--- src/rtl/layer1_event_sequencer.sv ---
// Layer-1 frame sequencer: drains event indices, drives fetch/load/accumulate per event, then ReLU/capture/hold.
// Optional LAYER1_SEQ_PERF_EN macro adds the frameCycles performance counter output.
module layer1_event_sequencer #(
   parameter int ADDR_W     = 10,
   parameter int FETCH_LAT  = 1,
   parameter int MAX_EVENTS = 784,
   parameter int CNT_W      = 10
) (
   input  logic              clk,
   input  logic              reset,
   input  logic              inputsReady,
   input  logic              queueEmpty,
   input  logic [ADDR_W-1:0] queueOut,
   output logic              dequeue,
   input  logic              cfgWrite,
   input  logic [ADDR_W-1:0] cfgAddr,
   output logic [ADDR_W-1:0] nodeAddress,
   output logic              bufferLoad,
   output logic              accumEn,
   output logic              accumClr,
   output logic              reluTrigger,
   output logic              outputCapture,
   output logic              outputsReady,
   input  logic              outputsRecieved,
   output logic              busy,
   output logic [CNT_W-1:0]  eventCount,
`ifdef LAYER1_SEQ_PERF_EN
   output logic [15:0]       frameCycles,
`endif
   output logic              overflow
);

   typedef enum logic [2:0] {
      S_IDLE,
      S_CLEAR,
      S_FETCH,
      S_WAIT,
      S_ACCUM,
      S_RELU,
      S_CAPTURE,
      S_HOLD
   } state_t;

   localparam logic [2:0]       WAIT_INIT = 3'(FETCH_LAT - 1);
   localparam logic [CNT_W-1:0] MAX_CNT   = CNT_W'(MAX_EVENTS);

   state_t            state_q, state_d;
   logic [ADDR_W-1:0] addr_q, addr_d;
   logic [2:0]        wait_q, wait_d;
   logic [CNT_W-1:0]  count_q, count_d;
   logic              ovf_q, ovf_d;
   logic              ready_q, ready_d;
   logic [CNT_W-1:0]  count_inc;

   assign count_inc = count_q + CNT_W'(1);

   // State register and datapath flops.
   always_ff @(posedge clk) begin
      if (reset) begin
         state_q <= S_IDLE;
         addr_q  <= '0;
         wait_q  <= '0;
         count_q <= '0;
         ovf_q   <= 1'b0;
         ready_q <= 1'b0;
      end else begin
         state_q <= state_d;
         addr_q  <= addr_d;
         wait_q  <= wait_d;
         count_q <= count_d;
         ovf_q   <= ovf_d;
         ready_q <= ready_d;
      end
   end

   // Next-state logic; a configuration write freezes every compute step.
   always_comb begin
      state_d = state_q;
      case (state_q)
         S_IDLE: begin
            if (inputsReady && !cfgWrite) begin
               state_d = S_CLEAR;
            end
         end
         S_CLEAR: begin
            state_d = S_FETCH;
         end
         S_FETCH: begin
            if (!cfgWrite) begin
               state_d = queueEmpty ? S_RELU : S_WAIT;
            end
         end
         S_WAIT: begin
            if (!cfgWrite && (wait_q == 3'd0)) begin
               state_d = S_ACCUM;
            end
         end
         S_ACCUM: begin
            if (!cfgWrite) begin
               state_d = (count_inc == MAX_CNT) ? S_RELU : S_FETCH;
            end
         end
         S_RELU: begin
            state_d = S_CAPTURE;
         end
         S_CAPTURE: begin
            state_d = S_HOLD;
         end
         S_HOLD: begin
            if (outputsRecieved) begin
               state_d = S_IDLE;
            end
         end
         default: begin
            state_d = S_IDLE;
         end
      endcase
   end

   always_comb begin
      addr_d  = addr_q;
      wait_d  = wait_q;
      count_d = count_q;
      ovf_d   = ovf_q;
      ready_d = (state_d == S_HOLD);
      case (state_q)
         S_CLEAR: begin
            count_d = '0;
            ovf_d   = 1'b0;
         end
         S_FETCH: begin
            if (!cfgWrite && !queueEmpty) begin
               addr_d = queueOut;
               wait_d = WAIT_INIT;
            end
         end
         S_WAIT: begin
            // A stalled fetch restarts its full latency: the bus was lent to the config write.
            if (cfgWrite) begin
               wait_d = WAIT_INIT;
            end else if (wait_q != 3'd0) begin
               wait_d = wait_q - 3'd1;
            end
         end
         S_ACCUM: begin
            if (!cfgWrite) begin
               count_d = count_inc;
               if (count_inc == MAX_CNT) begin
                  ovf_d = 1'b1;
               end
            end
         end
         default: begin
         end
      endcase
   end

   // Output decode; pulses are suppressed during the reset cycle so the queue is never popped then.
   always_comb begin
      dequeue       = 1'b0;
      bufferLoad    = 1'b0;
      accumEn       = 1'b0;
      accumClr      = 1'b0;
      reluTrigger   = 1'b0;
      outputCapture = 1'b0;
      if (!reset) begin
         case (state_q)
            S_CLEAR:   accumClr      = 1'b1;
            S_FETCH:   dequeue       = !cfgWrite && !queueEmpty;
            S_WAIT:    bufferLoad    = !cfgWrite && (wait_q == 3'd0);
            S_ACCUM:   accumEn       = !cfgWrite;
            S_RELU:    reluTrigger   = 1'b1;
            S_CAPTURE: outputCapture = 1'b1;
            default: begin
            end
         endcase
      end
   end

   assign nodeAddress  = cfgWrite ? cfgAddr : addr_q;
   assign outputsReady = ready_q;
   assign busy         = (state_q != S_IDLE);
   assign eventCount   = count_q;
   assign overflow     = ovf_q;

`ifdef LAYER1_SEQ_PERF_EN
   logic [15:0] cycles_q, cycles_d;

   // The CLEAR cycle restarts the count at one so CLEAR itself is included.
   always_comb begin
      cycles_d = cycles_q;
      case (state_q)
         S_CLEAR: cycles_d = 16'd1;
         S_FETCH, S_WAIT, S_ACCUM, S_RELU, S_CAPTURE: begin
            if (cycles_q != 16'hFFFF) begin
               cycles_d = cycles_q + 16'd1;
            end
         end
         default: begin
         end
      endcase
   end

   always_ff @(posedge clk) begin
      if (reset) begin
         cycles_q <= '0;
      end else begin
         cycles_q <= cycles_d;
      end
   end

   assign frameCycles = cycles_q;
`endif

endmodule

--- config.mk ---
export PLATFORM = asap7
export DESIGN_NAME = layer1_event_sequencer
export DESIGN_NICKNAME = d
export VERILOG_FILES = /design/src/rtl/layer1_event_sequencer.sv
export SDC_FILE = /design/constraint.sdc
export NUM_CORES = 1
export LEC_CHECK = 0
export BUFFER_PORTS_ARGS = -buffer_cell BUFx4_ASAP7_75t_R
export CAP_MARGIN = 20
export CORE_ASPECT_RATIO = 0.75
export CORE_MARGIN = 1
export CORE_UTILIZATION = 35
export CORNER = TC
export CTS_BUF_LIST = BUFx8_ASAP7_75t_R
export CTS_CLUSTER_SIZE = 28
export DETAILED_ROUTE_END_ITERATION = 10
export GPL_TIMING_DRIVEN = 0
export PLACE_DENSITY_LB_ADDON = 0.15
export RECOVER_POWER = 100
export SYNTH_ARGS = -nofsm -noshare
export SYNTH_HDL_FRONTEND = slang
export SYNTH_SLANG_ARGS = --single-unit
export TNS_END_PERCENT = 1
--- constraint.sdc ---
# times in ps, capacitances in fF
create_clock -name clk -period 318 [get_ports clk]
set_clock_uncertainty 20 [all_clocks]
set_input_delay 0 -clock clk [delete_from_list [all_inputs] [get_ports clk]]
set_output_delay 0 -clock clk [all_outputs]
set_load 2 [all_outputs]
==> impl_results.md, run 1 <==
* Outcome: finished clean
* Starting density of the core at 35.6%
* Yosys reg bits at 28
* Adder-Cell Fraction of Synth Area at 0%
* Main combinational cell family by area after synthesis: simple AND/OR/NAND/NOR gates
* Post-DP HPWL at between 300 and 400 µm
* Start point of the critical path: state_q[1]$_SDFF_PP0_
* Part of the Yosys area used for sequential elements at between 30 and 40%
* Syn avg cell area at 0.118 µm²
* H-Tree Depth at 1
* Clock Path Buffers at 2
* Main synth FF type: DFFHQNx1
* Flop-to-flop setup slack at roughly 12 ps
* Leak pwr at ~33 nW
* Post-Layout Cell Count at ~340
* Clk Latency, worst-skew pair at between 40 and 50 ps
* CP cell instances: BUFx2 > OR5x1 > BUFx3 > NOR2x1 > BUFx4
* RSZ-0062 raised after global routing: no
* GPL Wtd Cong at roughly 0.52
* Crit Path Category: reg2out
* Total Neg Setup Slack at 0 ps
* Clk sinks at 28
* Arr. time, crit path at between 200 and 300 ps
* Share of cells above drive strength 1 at a little under half
* Vias in the first global route at about 2,000
* DIE AREA at between 100 and 150 µm²
* Starting DRT DRC Count at 39
* Vias at around 2,100
* Worst reg-to-reg path cell count at 5
* Bufs and invs on worst path at 3
* Post-synthesis xor/xnor area fraction at less than 1%
* CTS tree: done
* Crit. End Element: primary output
* Worst slew margin at about four fifths
* Yosys cell types at 27
* Area growth syn-to-layout at 40.6%
* Layout Nets at 312
* Post-route DRC at 0
* Worst hold start: queueEmpty
* Highest-count cells in the layout ignoring fill and taps: BUFx4 (53), BUFx2 (39), DFFHQNx1 (28), INVx1 (23)
* Post-DRT Antenna Nets at 0
* Setup crit end: dequeue
* Final setup violation count at 0
* Synth Instances at 200
* Slew Limit Fails at 0
* Mapped Area at about 24 µm²
* Crit-path max FO at 10
* Worst path top cell family by delay: buffers and inverters
* Vias per std cell at 6.29
* Worst-Margin Slew at around 62 ps
* Drt first pass iters at 4
* Largest net degree at the start of global routing at 17
* Buffers on Ports at 53
* Post-DR wirelength/cell at 1.58 µm
* Core box area at 66.3 µm²
* Ys async rst share at 0%
* Fmax at roughly 3200 MHz
* Critical-path top delay cell: DFFHQNx1
* R2R Path End: eventCount[9]$_SDFFE_PP0P_
* PD cells at between 7000 and 8000 nW/µm²
* Yosys warns at 1
* Period utilization at around 97%
* Syn_nets at approximately 230
* Area share of and/or/nand/nor cells after synthesis at 29.8%
* # rows at 26
* TritonCTS buffer count at 3
* Critical Path Source Type: flip-flop
* CP required at between 200 and 300 ps
* Drt total wl at between 500 and 600 µm
* Die Wd at around 11 µm
* Clk root buf: BUFx8
* First-pass GRT wire length at around 860 µm
* Tot GR Track Use at roughly 6.3%
* Gr ovfl total at 0
* Max_cap viols at 0
* Io pins at 55
* VDD IR max at between 0.003 and 0.004 V
* Final hold vios at 0
* Minimum clock period at 309 ps
* R2r startpoint: eventCount[2]$_SDFFE_PP0P_
* Compound-Gate Fraction of Synth Area at a little over a quarter
* Instance count on the critical path at 5
* CP max stage delay at ~64 ps
* Placed cell count at between 300 and 400
* HP Class: in2reg
* Most common cell after layout, fill and taps aside: BUFx4
* Diodes inserted at 0
* Clock slew at reported path FFs at approximately 20 ps
* Die height at between 9 and 10 µm
[where the power goes]
part           switching [mW]  leakage (nW)  internal, mW  total (mW)
clock network          0.0348         0.793        0.0337      0.0686
logic                  0.0372          26.2        0.0397      0.0770
registers             0.00358          6.15         0.111       0.114
[routing by layer]
metal  track usage [%]  vias up  routed length [µm]
M7                   0        -                   0
M6                   0        0                   0
M5                1.44        0                  27
M4                2.37       37                  40
M3                11.7      124                 229
M2                14.9     1095                 233
M1                   -      864                   -
[how the worst min path moves through the flow]
stage / cells after the start / slack (ps) / endpoint
after global placement: 2 / 23 / addr_q[8]$_SDFFE_PP0P_
after detailed placement: 2 / 23 / addr_q[8]$_SDFFE_PP0P_
after floorplan: 1 / -0.6 / addr_q[0]$_SDFFE_PP0P_
after global routing: 5 / 3 / state_q[2]$_SDFF_PP0_
final: 5 / 3 / state_q[2]$_SDFF_PP0_
after CTS: 5 / 2 / state_q[2]$_SDFF_PP0_
[worst min-delay path: cells and delay by family]
kind	cells	cell delay (ps)
AO/OA/AOI/OAI	3	44
AND/OR/NAND/NOR	1	18
buffers and inverters	1	23
[sequential cells by signal, indices dropped and copies added (netlist names)]
register      count
addr_q           10
eventCount       10
outputsReady      1
overflow          1
state_q           3
wait_q            3
[final cells by class]
cell class	instances	area (µm²)
Fill cell	371	33.1
Multi-Input combinational cell	136	13.5
Sequential cell	28	8.16
Timing Repair Buffer	81	7.45
Tap cell	52	1.52
Inverter	24	1.06
Buffer	12	0.889
Clock buffer	3	0.525
Clock inverter	1	0.0729
[cell usage after synthesis (all sizes together), types with 5 or more instances]
cell | count | area [µm²]
DFFHQN | 28 | 8.16
INV | 24 | 1.05
AO21 | 21 | 1.85
NAND2 | 20 | 1.75
NOR2 | 18 | 1.57
OA211 | 16 | 1.87
BUF | 12 | 0.875
OR3 | 11 | 0.962
AND3 | 7 | 0.612
OA21 | 7 | 0.714
OAI21 | 5 | 0.583
[metrics by stage]
step | power, mW | util [%] | worst slack (ps) | area, µm² | hold slack (ps)
2_1_floorplan | 0.167 | - | 28.1 | 23.6 | -0.597
6_report | 0.260 | 50.0 | 8.83 | 33.2 | 3.26
3_3_place_gp | 0.190 | 46.0 | 16.7 | 30.5 | 23.3
4_1_cts | 0.261 | 50.0 | 4.36 | 33.2 | 2.48
3_5_place_dp | 0.190 | 46.0 | 17.2 | 30.5 | 23.4
5_1_grt | 0.267 | 50.0 | 2.89 | 33.2 | 3.37
[cells by family (layout without fill, tap and decap cells)]
logic type | count (synthesis) | in the layout
DFF | 28 | 28
xor gates and xnor gates | 1 | 1
buffers and inverters | 36 | 121
and+or+nand+nor | 76 | 76
AOI/OAI and AO/OA | 59 | 59
[timing repair]
action,in CTS,in global routing
endpoints found under the setup margin,0,1
hold endpoints to repair,16,0
hold buffers,28,0
resized for setup,0,2
setup buffers,0,0
No activity file was read; power rests on OpenSTA's default activity.
==> run 2: changes to the inputs <==
--- a/config.mk
+++ b/config.mk
@@ -8,13 +8,13 @@
 export BUFFER_PORTS_ARGS = -buffer_cell BUFx4_ASAP7_75t_R
 export CAP_MARGIN = 20
 export CORE_ASPECT_RATIO = 0.75
-export CORE_MARGIN = 1
+export CORE_MARGIN = 1.5
 export CORE_UTILIZATION = 35
 export CORNER = TC
 export CTS_BUF_LIST = BUFx8_ASAP7_75t_R
 export CTS_CLUSTER_SIZE = 28
 export DETAILED_ROUTE_END_ITERATION = 10
-export GPL_TIMING_DRIVEN = 0
+export GPL_TIMING_DRIVEN = 1
 export PLACE_DENSITY_LB_ADDON = 0.15
 export RECOVER_POWER = 100
 export SYNTH_ARGS = -nofsm -noshare
==> run 2 against run 1 <==
Maximum frequency up 4.0%. Clock-buffer cell count unchanged. Sequential cell count unchanged. Combinational power up 0.5%. First-iteration DRC count unchanged. Sequential power about the same. Largest power group unchanged. Highest routed layer unchanged.
==> impl_results.md, run 2 (same netlist as run 1, synthesis figures left out) <==
* Starting DRT DRC Count at 39
* Layout Nets at slightly above 300
* Clock slew at reported path FFs at between 15 and 20 ps
* Post-route cell area at 33.0 µm²
* Post-DP Area at roughly 30 µm²
* Die Wd at 12.5 µm
* Clk root buf: BUFx8
* CP max stage delay at about 69 ps
* Worst path top cell family by delay: buffers and inverters
* CTS tree: done
* Setup WS post-layout at 20.6 ps
* Core box area at about 64 µm²
* Crit-path max FO at 22
* Crit Path Category: reg2out
* CP required at approximately 300 ps
* Vias in the first global route at 1,954
* # rows at 25
* Post-DP HPWL at approximately 420 µm
* GPL Wtd Cong at around 0.55
* VDD IR max at between 0.002 and 0.003 V
* Register Area at around 8.2 µm²
* Largest net degree at the start of global routing at 29
* Share of cells above drive strength 1 at about 46%
* DIE AREA at about 130 µm²
* Die height at 10.1 µm
* NetSw at 74.9 µW
* Clock Power Share at 25.9%
* Worst slew margin at about three quarters
* Fmax at roughly 3400 MHz
* Final hold vios at 0
* CP cell instances: INVx2 > OR5x1 > BUFx3 > NOR2x1 > BUFx4
* Buffers on Ports at 54
* Drt first pass iters at 2
* Clk sinks at 28
* Starting density of the core at 37.0%
* Most common cell after layout, fill and taps aside: BUFx4
* Leak pwr at about 33 nW
* Max_cap viols at 0
* Post-DRT Antenna Nets at 0
* PD cells at between 7000 and 8000 nW/µm²
* Multi-input logic area at approximately 14 µm²
* Io pins at 55
* Worst-Margin Slew at about 78 ps
* Fin Hold WS at about 2.2 ps
* Highest-count cells in the layout ignoring fill and taps: BUFx4 (54), BUFx2 (30), DFFHQNx1 (28), INVx1 (23)
* Outcome: finished clean
* Clock Path Buffers at 2
* Critical Path Source Type: flip-flop
* Drt total wl at 559 µm
* Crit. End Element: primary output
* Fillers at roughly 350
* Final setup violation count at 0
* Arr. time, crit path at ~280 ps
* Bufs and invs on worst path at 3
* Gr ovfl total at 0
* Slew Limit Fails at 0
* Critical-path top delay cell: DFFHQNx1
* Internal power at between 150 and 200 µW
* Minimum clock period at between 200 and 300 ps
* Post-route DRC at 0
* H-Tree Depth at 1
* Vias per std cell at between 6 and 7
* Period utilization at between 90% and 100%
* RSZ-0062 raised after global routing: no
* Post-DR wirelength/cell at between 1.5 and 2 µm
* HP Class: in2reg
* Setup WS pre-CTS at between 30 and 40 ps
* Pwr Total at 260 µW
* Clk Latency, worst-skew pair at about 47 ps
* Total Neg Setup Slack at 0 ps
* TritonCTS buffer count at 3
* Diodes inserted at 0
* Tot GR Track Use at around 5.6%
* Sequential share of power at between 40 and 50%
* First-pass GRT wire length at between 900 and 1000 µm
* Area growth syn-to-layout at 39.5%
* Combinational Power Share at 29.7%
* Sw Share at 28.8%
* Vias at 2,080
* Post-CTS Setup Bufs at 0
[run 2: cell types whose count changed in the layout (fill, tap and decap cells not counted), sizes merged]
cell,previous run,this run
BUF,96,92
[run 2: metal layers]
metal  global-route usage [%]  routed length [µm]  up-vias
M1                          -                   -      856
M2                       13.2                 227     1055
M3                       10.1                 242      131
M4                       2.19                  60       38
M5                       1.57                  29        0
M6                          0                   0        0
M7                          0                   0        -
[run 2: power groups by stage]
stage / logic (mW) / registers [mW] / clock network [mW]
final: 0.0774 / 0.115 / 0.0675
after global routing: 0.0814 / 0.115 / 0.0723
after CTS: 0.0777 / 0.115 / 0.0690
after detailed placement: 0.0721 / 0.119 / 0
after global placement: 0.0721 / 0.119 / 0
after floorplan: 0.0494 / 0.118 / 0
[run 2: metrics by stage]
stage               cells  util (%)
finish                331      51.7
global route          331      51.7
CTS                   331      51.7
detailed placement    300      47.7
global placement      300      47.7
floorplan             200         -
[run 2: cell type report]
cell class | count | share of cell area (%)
flip-flops and latches | 28 | 24.8
multi-input cells | 136 | 41.1
well taps | 50 | 4.42
inverters | 24 | 3.23
clock inverters | 1 | 0.221
clock buffers | 3 | 1.59
repair buffers | 89 | 24.7
[run 2: worst register-to-register path, stage by stage (launching register included)]
cell	delay (ps)
DFFHQNx1	62
OR4x2	53
OR4x1	47
OR3x1	41
OA211x2	36
AO21x2	25
[run 2: timing repair]
| item | CTS | global route |
|---|---|---|
| endpoints found under the setup margin | 0 | 1 |
| resized for setup | 0 | 1 |
| hold endpoints to repair | 17 | 0 |
| hold buffers | 27 | 0 |
[run 2: final timing paths]
| kind | startpoint | cells past startpoint | slack (ps) | endpoint |
|---|---|---|---|---|
| worst max register to register | eventCount[3]$_SDFFE_PP0P_ | 5 | 31 | eventCount[9]$_SDFFE_PP0P_ |
| worst min register to register | overflow$_SDFFE_PP0P_ | 1 | 35 | overflow$_SDFFE_PP0P_ |
| worst min-delay path | reset | 4 | 2 | eventCount[7]$_SDFFE_PP0P_ |
| worst max-delay path | state_q[2]$_SDFF_PP0_ | 5 | 21 | dequeue |
